`config.mk`:
```
export PLATFORM = ihp-sg13g2
export DESIGN_NAME = alu_arbiter
export DESIGN_NICKNAME = d
export VERILOG_FILES = /design/src/rtl/alu_arbiter.sv
export SDC_FILE = /design/constraint.sdc
export NUM_CORES = 1
export LEC_CHECK = 0
export BUFFER_PORTS_ARGS = -buffer_cell sg13g2_buf_4
export CORE_MARGIN = 17
export CORE_UTILIZATION = 52
export CTS_CLUSTER_DIAMETER = 200
export DETAILED_ROUTE_END_ITERATION = 16
export PLACE_DENSITY = 0.91
export SLEW_MARGIN = 20
export SYNTH_ARGS = -nofsm -noshare
export SYNTH_HDL_FRONTEND = slang
export SYNTH_SLANG_ARGS = --single-unit
```
`constraint.sdc`:
```
create_clock -name clock -period 1.95 [get_ports clock]
set_input_delay 0 -clock clock [delete_from_list [all_inputs] [get_ports clock]]
set_output_delay 0 -clock clock [all_outputs]
set_load 0.02 [all_outputs]
```
`src/rtl/alu_arbiter.sv`:
```
// Purpose: round-robin share of one registered 16-bit ALU between two valid/ready requesters; one op in flight.
// Latency: accept edge -> rsp_valid three cycles later; at most one operation every four cycles.
// Backpressure: req*_ready only in IDLE; rsp_* held stable while rsp_valid && !rsp_ready.
//
// Ports:
//   clock, reset_n                 rising-edge clock, async active-low reset
//   req{0,1}_valid/_ready/_op/_a/_b request channels (op: 000 add, 001 sub, 010 and, 011 or, 100 slt)
//   rsp_valid/_ready/_id/_result/_zero/_overflow/_err  response channel
//   alu_a, alu_b, alu_ctrl         registered operands/control towards the ALU
//   alu_result, alu_overflow, alu_slt  registered ALU outputs
//   busy                           an operation is in flight (state != IDLE)
module alu_arbiter #(
    parameter int WIDTH = 16
) (
    input  logic             clock,
    input  logic             reset_n,
    input  logic             req0_valid,
    output logic             req0_ready,
    input  logic [2:0]       req0_op,
    input  logic [WIDTH-1:0] req0_a,
    input  logic [WIDTH-1:0] req0_b,
    input  logic             req1_valid,
    output logic             req1_ready,
    input  logic [2:0]       req1_op,
    input  logic [WIDTH-1:0] req1_a,
    input  logic [WIDTH-1:0] req1_b,
    output logic             rsp_valid,
    input  logic             rsp_ready,
    output logic             rsp_id,
    output logic [WIDTH-1:0] rsp_result,
    output logic             rsp_zero,
    output logic             rsp_overflow,
    output logic             rsp_err,
    output logic [WIDTH-1:0] alu_a,
    output logic [WIDTH-1:0] alu_b,
    output logic [2:0]       alu_ctrl,
    input  logic [WIDTH-1:0] alu_result,
    input  logic             alu_overflow,
    input  logic             alu_slt,
    output logic             busy
);

    localparam logic [1:0] ST_IDLE = 2'd0;
    localparam logic [1:0] ST_EXEC = 2'd1;
    localparam logic [1:0] ST_CAPT = 2'd2;
    localparam logic [1:0] ST_RESP = 2'd3;

    localparam logic [2:0] OP_ADD = 3'b000;
    localparam logic [2:0] OP_SUB = 3'b001;
    localparam logic [2:0] OP_SLT = 3'b100;

    logic [1:0]       state_q, state_d;
    logic             last_grant_q, last_grant_d;
    logic             id_q, id_d;
    logic [2:0]       op_q, op_d;
    logic             illegal_q, illegal_d;
    logic [WIDTH-1:0] alu_a_q, alu_a_d;
    logic [WIDTH-1:0] alu_b_q, alu_b_d;
    logic [2:0]       alu_ctrl_q, alu_ctrl_d;
    logic             rsp_valid_q, rsp_valid_d;
    logic             rsp_id_q, rsp_id_d;
    logic [WIDTH-1:0] rsp_result_q, rsp_result_d;
    logic             rsp_zero_q, rsp_zero_d;
    logic             rsp_overflow_q, rsp_overflow_d;
    logic             rsp_err_q, rsp_err_d;

    logic             idle;
    logic             gnt_vld;
    logic             gnt_id;
    logic [2:0]       gnt_op;
    logic [WIDTH-1:0] gnt_a;
    logic [WIDTH-1:0] gnt_b;
    logic             gnt_illegal;
    logic [WIDTH-1:0] capt_result;

    // Grant selection and ready generation.
    always_comb begin
        idle    = (state_q == ST_IDLE);
        gnt_vld = req0_valid | req1_valid;
        // On a tie the requester that did not win last time goes next;
        // otherwise whichever one is asking (req1_valid alone -> 1).
        if (req0_valid && req1_valid) begin
            gnt_id = ~last_grant_q;
        end else begin
            gnt_id = req1_valid;
        end
        gnt_op      = gnt_id ? req1_op : req0_op;
        gnt_a       = gnt_id ? req1_a  : req0_a;
        gnt_b       = gnt_id ? req1_b  : req0_b;
        gnt_illegal = gnt_op[2] & (|gnt_op[1:0]);
        // reset_n gates the readies so they read 0 while reset is held,
        // even though state_q already sits at IDLE.
        req0_ready  = reset_n & idle & gnt_vld & ~gnt_id;
        req1_ready  = reset_n & idle & gnt_vld &  gnt_id;
    end

    // Result formatting for the capture edge.
    always_comb begin
        if (illegal_q) begin
            capt_result = '0;
        end else if (op_q == OP_SLT) begin
            capt_result = {{(WIDTH-1){1'b0}}, alu_slt};
        end else begin
            capt_result = alu_result;
        end
    end

    always_comb begin
        state_d        = state_q;
        last_grant_d   = last_grant_q;
        id_d           = id_q;
        op_d           = op_q;
        illegal_d      = illegal_q;
        alu_a_d        = alu_a_q;
        alu_b_d        = alu_b_q;
        alu_ctrl_d     = alu_ctrl_q;
        rsp_valid_d    = rsp_valid_q;
        rsp_id_d       = rsp_id_q;
        rsp_result_d   = rsp_result_q;
        rsp_zero_d     = rsp_zero_q;
        rsp_overflow_d = rsp_overflow_q;
        rsp_err_d      = rsp_err_q;
        case (state_q)
            ST_IDLE: begin
                if (gnt_vld) begin
                    alu_a_d      = gnt_a;
                    alu_b_d      = gnt_b;
                    // Illegal opcodes still run through the ALU as a harmless add.
                    alu_ctrl_d   = gnt_illegal ? OP_ADD : gnt_op;
                    id_d         = gnt_id;
                    op_d         = gnt_op;
                    illegal_d    = gnt_illegal;
                    last_grant_d = gnt_id;
                    state_d      = ST_EXEC;
                end
            end
            // ALU samples its stable inputs at the edge ending this cycle.
            ST_EXEC: state_d = ST_CAPT;
            ST_CAPT: begin
                rsp_result_d   = capt_result;
                rsp_zero_d     = (capt_result == '0);
                rsp_overflow_d = ((op_q == OP_ADD) || (op_q == OP_SUB)) ? alu_overflow : 1'b0;
                rsp_err_d      = illegal_q;
                rsp_id_d       = id_q;
                rsp_valid_d    = 1'b1;
                state_d        = ST_RESP;
            end
            default: begin
                if (rsp_ready) begin
                    rsp_valid_d = 1'b0;
                    state_d     = ST_IDLE;
                end
            end
        endcase
    end

    always_ff @(posedge clock or negedge reset_n) begin
        if (!reset_n) begin
            state_q        <= ST_IDLE;
            last_grant_q   <= 1'b1;
            id_q           <= 1'b0;
            op_q           <= 3'b000;
            illegal_q      <= 1'b0;
            alu_a_q        <= '0;
            alu_b_q        <= '0;
            alu_ctrl_q     <= 3'b000;
            rsp_valid_q    <= 1'b0;
            rsp_id_q       <= 1'b0;
            rsp_result_q   <= '0;
            rsp_zero_q     <= 1'b0;
            rsp_overflow_q <= 1'b0;
            rsp_err_q      <= 1'b0;
        end else begin
            state_q        <= state_d;
            last_grant_q   <= last_grant_d;
            id_q           <= id_d;
            op_q           <= op_d;
            illegal_q      <= illegal_d;
            alu_a_q        <= alu_a_d;
            alu_b_q        <= alu_b_d;
            alu_ctrl_q     <= alu_ctrl_d;
            rsp_valid_q    <= rsp_valid_d;
            rsp_id_q       <= rsp_id_d;
            rsp_result_q   <= rsp_result_d;
            rsp_zero_q     <= rsp_zero_d;
            rsp_overflow_q <= rsp_overflow_d;
            rsp_err_q      <= rsp_err_d;
        end
    end

    assign alu_a        = alu_a_q;
    assign alu_b        = alu_b_q;
    assign alu_ctrl     = alu_ctrl_q;
    assign rsp_valid    = rsp_valid_q;
    assign rsp_id       = rsp_id_q;
    assign rsp_result   = rsp_result_q;
    assign rsp_zero     = rsp_zero_q;
    assign rsp_overflow = rsp_overflow_q;
    assign rsp_err      = rsp_err_q;
    assign busy         = (state_q != ST_IDLE);

endmodule

```
* Word level (Yosys, flattened, before mapping)
Cells that the tools add are included.
** Cells by class
- Eq/ne operators :: 5
- Mux-type cells :: 13
- Bitwise logic cells :: 9
- Reduce and logical (&&, ||, !) cells :: 13
** Operator list (count)
- 16-bit two-way mux :: 4
- 16-bit zero test :: 1
- 3-bit two-way mux :: 2
- 2-bit case mux with 3 select lines :: 1
- 2-bit AND reduction :: 3
- 1-bit AND :: 5
- 2-bit two-way mux :: 2
- 2-bit nonzero test :: 2
- 4-bit nonzero test :: 1
- 2-bit OR reduction :: 2
- 3-bit by 1-bit equality test with 1-bit output (second input constant) :: 1
- 3-bit equality test (second input constant) :: 1
- 3-bit zero test :: 1
- 1-bit two-way mux :: 3
- 1-bit inverter :: 3
- 2-bit by 1-bit equality test with 1-bit output (second input constant) :: 1
- 2-bit equality test (second input constant) :: 1
- 2-bit zero test :: 1
- 2-bit by 1-bit inequality test with 1-bit output (second input constant) :: 1
- 1-bit case mux with 2 select lines :: 1
- 1-bit logical AND :: 1
- 1-bit logical OR :: 1
- 1-bit bitwise OR :: 1
** Storage, ports and cells
- Bits in registers :: 64
- Input bits :: 93
- Output and inout port bits :: 59
- Logic and storage cells :: 54

* Logic depth before layout (Yosys ltp)
Gate-level depths: netlist of run 1.
- Depth after elaboration :: 6
- Gate-level depth with buffers :: 7
- Depth with buffers taken out :: 4

* Least setup slack after synthesis of run 1
OpenSTA, ideal clock, no wires.
- Path type :: reg-to-reg
- From :: reg state_q[1]
- To :: reg alu_a_q[0] (netlist: alu_a[0])
- Setup time :: 118 ps
- Arrival :: 861 ps
- Slack :: 971 ps
- Cell stages (with the launch flop) :: 7
- Path buffers :: 2
- Period minus slack after synthesis :: 979 ps
- Cells stage by stage :: dfrbpq_1 or2_1 buf_4 nor3_2 buf_8 a22oi_1 nand2_1
** On the way
- Longest elaborated chain between the ends :: 2
** Ends and longest elaborated chain
- from (decl) :: line 52 : logic [1:0] state_q, state_d;
- from (signal assigned) :: line 174 : state_q <= state_d;
- 2-bit zero test :: line 123 : case (state_q)
- 2-bit AND reduction (no source line)
- to (signal assigned) :: line 179 : alu_a_q <= alu_a_d;
- to (decl) :: line 57 : logic [WIDTH-1:0] alu_a_q, alu_a_d;
No other way between the ends.
A chain may end at the register's enable or synchronous reset.

* Worst setup path in the final report of run 1
- From :: reg last_grant_q
- To :: reg alu_a_q[1] (netlist: alu_a[1])
** On the way
- Longest elaborated chain between the ends :: 3
** Ends and longest elaborated chain
- from (decl) :: line 53 : logic last_grant_q, last_grant_d;
- from (signal assigned) :: line 175 : last_grant_q <= last_grant_d;
- 1-bit inverter :: line 83 : gnt_id = ~last_grant_q;
- 1-bit two-way mux :: line 82 : if (req0_valid && req1_valid) begin
- 16-bit two-way mux :: line 88 : gnt_a = gnt_id ? req1_a : req0_a;
No other way between the ends.

==> impl_metrics.yaml, run 1 <==
setup_path:
  r2r_slack_ps: 40
  slowest_stage: "dlygate4sd3_1"
  path_common_cell: "buf_1"
  worstPathMaxFanout: 8
  reg2reg_to: "alu_a[1]$_DFFE_PN0P_"
  critPathArrivalTime_ps: 2120
  crit_type: "reg -> reg"
  critical-path-top-delay-family: "buffers and inverters"
  crit_buf_inv: 4
  cp-startpoint: "last_grant_q$_DFFE_PN1P_"
  timing.rr.start: "last_grant_q$_DFFE_PN1P_"
  endpoint_kind: "register"
  path_cells: "nor2b_1 > nor3_2 > buf_1 > buf_2 > buf_1 > a22oi_1 > nand2_1 > dlygate4sd3_1"
  path_depth: 8
  worst_path_largest_cell_delay_ps: 390
  r2r_cells: 8
  worstPathRequired_ps: 2160
  critPathCapture: "alu_a[1]$_DFFE_PN0P_"
  cp-start-kind: "register"
synthesis:
  yosys.area_share.xor_xnor_pct: 0
  syn_avg_cell_area_um2: 18.30
  synthCells: 295
  synth_simple_gate_area_share_pct: 19.94
  synth_comb_area_leader: "simple AND/OR/NAND/NOR gates"
  synth-compound-area-share_pct: 13.32
  synth_mux_area_share_pct: 1.345
  yosysUniqueCellTypes: 26
  ys_ff_latch: 64
  syn-cell-area_um2: 5398
  synth_fp_nets: 388
  synth-seq-area-share_pct: 58.10
  ys_warn_count: 1
clock_tree:
  clkTransAtPathRegs_ps: 30
  cts_tree: "built"
  cts.sinks: 64
  clk_latency_ps: 340
  numCtsBuffers: 17
  cts-root-buf: "buf_4"
  htree_levels: 4
  cts_max_path_buffers: 2
run_status:
  violations: "max-fanout violations"
  status: "finished, violations left"
route:
  dr.pass1.iters: 5
  drtIter0Drc: 698
  vias: 4247
  ant_nets: 0
  drc_errors: 0
  avgRoutedWirePerCell_um: 43.21
  totalWireLength_um: 25110
  viasPerCell: 7.310
timing:
  finalSetupViolations: 0
  fmax_ghz: 0.5238
  rsz0062_at_grt: "no"
  tns_ps: 0
  finalCritPeriodShare_pct: 97.91
  tightest_slew_ps: 318.5
  clock_skew_ps: 9.965
  timing.final.crit_period_ps: 1909
  drv_slew: 0
  fanout_violations: 1
  hold_viol_final: 0
  slew_headroom_pct: 87.30
grt:
  grt_max_degree: 17
  grt_pass1_wl_um: 32070
  antenna_found_initial: 0
  grt-ovfl-total: 0
  track_usage_pct: 16.56
  grt_pass1_vias: 3981
floorplan:
  tapCellCount: 0
  core_area_um2: 9954
  dieArea_um2: 18460
  num_rows: 26
  fp.dieH_um: 135.9
  die_x_um: 135.9
  start_util_pct: 54.23
  ios: 152
final_layout:
  nNetsFinal: 676
  drive_gt1_share_pct: 30.12
  area_growth_pct: 75.97
  antenna_cells: 0
  fin_cells: 581
power:
  ir_drop_uv: 7725
  powerDensity_nw_per_um2: 721.1
  leakagePower_nw: 168.6
placed_design:
  dp_cells: 467
  dp_hpwl_um: 11840
  place.gp.congestion: 0.6115
  port_buffers: 151
min_path:
  hp-class: "in -> reg"
job:
  cap_violations: 0
-- sequential cells by signal, indices dropped and copies added (netlist names) --
register	cells
rsp_zero	1
alu_ctrl	3
op_q	3
illegal_q	1
alu_b	16
state_q	2
rsp_id	1
rsp_result	16
rsp_valid	1
rsp_err	1
rsp_overflow	1
last_grant_q	1
id_q	1
alu_a	16
-- stage by stage --
step	hold slack [ps]	power, W	util [%]	cell area [µm²]	setup slack [ps]
4_1_cts	5.489	0.006352	95.13	9469	23.17
3_3_place_gp	161.9	0.004748	75.77	7542	786.0
6_report	46.70	0.006850	95.42	9498	40.71
3_5_place_dp	163.8	0.004842	75.77	7542	676.2
5_1_grt	34.86	0.007049	95.42	9498	5.443
2_1_floorplan	83.33	0.003882	-	5398	970.8
-- worst min path at each step --
stage	start	end	cells after the start
finish	req1_valid	illegal_q$_DFFE_PN0P_	4
floorplan	rsp_ready	state_q[0]$_DFFE_PN0P_	1
global route	req1_valid	illegal_q$_DFFE_PN0P_	4
detailed placement	req0_b[15]	alu_b[15]$_DFFE_PN0P_	3
CTS	req1_valid	illegal_q$_DFFE_PN0P_	4
global placement	req0_a[9]	alu_a[9]$_DFFE_PN0P_	3
-- power by group --
part           total, W  internal, W  switching (W)
Combinational   0.00283      0.00144        0.00139
Clock           0.00104     0.000617       0.000423
Sequential      0.00298      0.00263       0.000347
-- worst reg2reg max path, delay by kind of cell (launching register included) --
| kind | cells | stage delay (ps) |
|---|---|---|
| and+or+nand+nor | 3 | 460 |
| buffers and inverters | 4 | 890 |
| AOI/OAI and AO/OA | 1 | 230 |
| DFF | 1 | 220 |
-- layer usage --
layer | vias to the layer above | routed length (µm) | GRT usage [%]
Metal1 | 1663 | - | -
Metal2 | 2067 | 10980 | 42.34
Metal3 | 502 | 9839 | 22.06
Metal4 | 15 | 4138 | 4.884
Metal5 | - | 148 | 0
-- cell usage after synthesis --
master / instances / area share, %
nand2_1: 65 / 8.7
nor4_1: 3 / 0.61
buf_8: 11 / 4.8
mux2_1: 4 / 1.3
o21ai_1: 21 / 3.5
nand2_2: 1 / 0.20
buf_1: 6 / 0.81
nand2b_1: 3 / 0.50
nand4_1: 1 / 0.20
buf_2: 1 / 0.17
nor3_1: 4 / 0.67
or2_1: 1 / 0.17
a21oi_2: 1 / 0.27
a221oi_1: 1 / 0.27
nor2b_1: 2 / 0.34
nand3_1: 36 / 6.1
and2_1: 6 / 1.0
nor3_2: 1 / 0.30
a21o_1: 6 / 1.4
dfrbpq_1: 64 / 58
nor2_1: 5 / 0.67
inv_1: 7 / 0.71
and3_1: 2 / 0.47
a21oi_1: 6 / 1.0
buf_4: 3 / 0.81
a22oi_1: 34 / 6.8
-- timing repair --
| item | CTS | global route |
|---|---|---|
| setup buffers | 0 | 3 |
| resized for setup | 0 | 2 |
| hold buffers | 94 | 0 |
| setup endpoints to repair | 0 | 2 |
| endpoints found under the hold margin | 60 | 0 |
-- final cells by class --
type / instances / area [µm²]
flip-flops and latches: 64 / 3135
clock buffers: 17 / 391.9
multi-input cells: 203 / 1874
inverters: 7 / 38.10
fillers: 144 / 455.4
repair buffers: 290 / 4059
-- cells by family after synthesis --
kind of cell	count (synthesis)
simple gates	130
compound gates	69
flops	64
buf+inv	28
mux	4
-- layout by cell type, fill, tap and decap left out, types with 7 or more instances in the layout --
master / synthesis / layout
nand2_1: 65 / 65
a22oi_1: 34 / 34
dfrbpq_1: 64 / 64
buf_4: 3 / 152
nand3_1: 36 / 36
inv_1: 7 / 7
buf_8: 11 / 16
buf_1: 6 / 42
o21ai_1: 21 / 21
dlygate4sd3_1: 0 / 94
No activity file was read; power rests on OpenSTA's default activity.
==> inputs of run 2 (changes only) <==
--- a/config.mk
+++ b/config.mk
@@ -11,6 +11,7 @@
 export CTS_CLUSTER_DIAMETER = 200
 export DETAILED_ROUTE_END_ITERATION = 16
 export PLACE_DENSITY = 0.91
+export RECOVER_POWER = 25
 export SLEW_MARGIN = 20
 export SYNTH_ARGS = -nofsm -noshare
 export SYNTH_HDL_FRONTEND = slang
==> impl_metrics.yaml, run 2 (same netlist as run 1, synthesis figures left out) <==
run_status:
  status: "finished, violations left"
  violations: "max-fanout violations"
final_layout:
  design_area_um2: 9373
  antenna_cells: 0
  fin_cells: 581
  area_growth_pct: 73.65
  drive_gt1_share_pct: 27.02
  final_cell_mix: "buf_4, dlygate4sd3_1, nand2_1"
  layout_commonest_cell: "buf_4"
  nFillCells: 162
  nNetsFinal: 676
floorplan:
  fp.dieH_um: 135.9
  start_util_pct: 54.23
  ios: 152
  num_rows: 26
  core_area_um2: 9954
  tapCellCount: 0
  die_x_um: 135.9
  dieArea_um2: 18460
placed_design:
  dp_hpwl_um: 11840
  dp_cells: 467
  port_buffers: 151
  placed_area_um2: 7542
  pre_cts_ws_ps: 676.2
  place.gp.congestion: 0.6115
min_path:
  hp-class: "in -> reg"
setup_path:
  path_common_cell: "buf_1"
  endpoint_kind: "register"
  worstPathMaxFanout: 8
  slowest_stage: "dlygate4sd3_1"
  worstPathRequired_ps: 2160
  path_cells: "nor2b_1 > nor3_2 > buf_1 > buf_2 > buf_1 > a22oi_1 > nand2_1 > dlygate4sd3_1"
  critPathArrivalTime_ps: 2130
  crit_type: "reg -> reg"
  crit_buf_inv: 4
  cp-start-kind: "register"
  critical-path-top-delay-family: "buffers and inverters"
  worst_path_largest_cell_delay_ps: 390
power:
  powerDensity_nw_per_um2: 721.2
  ir_drop_uv: 7489
  leakagePower_nw: 171.2
  p_total_w: 0.006760
route:
  drtIter0Drc: 705
  avgRoutedWirePerCell_um: 43.25
  vias: 4198
  ant_nets: 0
  dr.pass1.iters: 5
  viasPerCell: 7.225
  totalWireLength_um: 25130
  drc_errors: 0
grt:
  grt_pass1_wl_um: 32070
  antenna_found_initial: 0
  grt_pass1_vias: 3981
  grt_max_degree: 17
  grt-ovfl-total: 0
  track_usage_pct: 16.56
timing:
  clock_skew_ps: 9.326
  tns_ps: 0
  rsz0062_at_grt: "no"
  finalSetupViolations: 0
  hold_viol_final: 0
  drv_slew: 0
  fin_ws_ps: 33.35
  slew_headroom_pct: 87.33
  timing.final.crit_period_ps: 1917
  tightest_slew_ps: 317.7
  fmax_ghz: 0.5217
  finalCritPeriodShare_pct: 98.29
  fanout_violations: 1
clock_tree:
  cts-root-buf: "buf_4"
  cts_tree: "built"
  cts_max_path_buffers: 2
  cts.sinks: 64
  clk_latency_ps: 340
  htree_levels: 4
  clkTransAtPathRegs_ps: 30
  numCtsBuffers: 17
job:
  cap_violations: 0
run 2: changes by cell type in the layout (fill, tap and decap cells not counted):
| cell | previous run | this run |
|---|---|---|
| buf_1 | 42 | 60 |
| buf_4 | 152 | 135 |
| buf_2 | 3 | 2 |
run 2: final cells by class:
type | count | area (µm²) | share of cell area, %
clock buffers | 17 | 391.9 | 4.181
multi-input cells | 203 | 1874 | 20.00
repair buffers | 290 | 3934 | 41.97
inverters | 7 | 38.10 | 0.4065
flip-flops and latches | 64 | 3135 | 33.45
run 2: worst min-delay path, cell delays in order:
cell     delay [ps]
buf_4            70
nand3_1          60
a21o_1          110
o21ai_1          80
run 2: where the power goes:
part / switching (W) / internal [W]
clock network: 0.000427 / 0.000618
logic: 0.00139 / 0.00135
registers: 0.000343 / 0.00263
total: 0.00216 / 0.00460
run 2: path summary, 6_finish.rpt:
path,slack (ps),cells after the start,start,endpoint
setup / recovery,30,8,last_grant_q$_DFFE_PN1P_,alu_a[1]$_DFFE_PN0P_
hold / removal,50,4,req1_valid,illegal_q$_DFFE_PN0P_
setup reg to reg,30,8,last_grant_q$_DFFE_PN1P_,alu_a[1]$_DFFE_PN0P_
hold reg to reg,300,2,rsp_result[15]$_DFFE_PN0P_,rsp_result[15]$_DFFE_PN0P_
max in group asynchronous,800,5,reset_n,rsp_result[8]$_DFFE_PN0P_
min in group asynchronous,410,2,reset_n,alu_b[2]$_DFFE_PN0P_
run 2: through the flow:
step                util, %  hold WS [ps]
global route          94.17         34.86
detailed placement    75.77         163.8
global placement      75.77         161.9
CTS                   95.13         5.489
finish                94.17         45.93
floorplan                 -         83.33
run 2: metal layers:
metal / routed length (µm) / GRT usage, %
Metal4: 4130 / 4.884
Metal5: 59 / 0
Metal2: 11060 / 42.34
Metal3: 9876 / 22.06
run 2: timing repair:
| action | in CTS | in global routing |
|---|---|---|
| gates resized for setup | 0 | 2 |
| endpoints found under the setup margin | 0 | 2 |
| setup buffers | 0 | 3 |
| hold buffers | 94 | 0 |
| endpoints found under the hold margin | 60 | 0 |
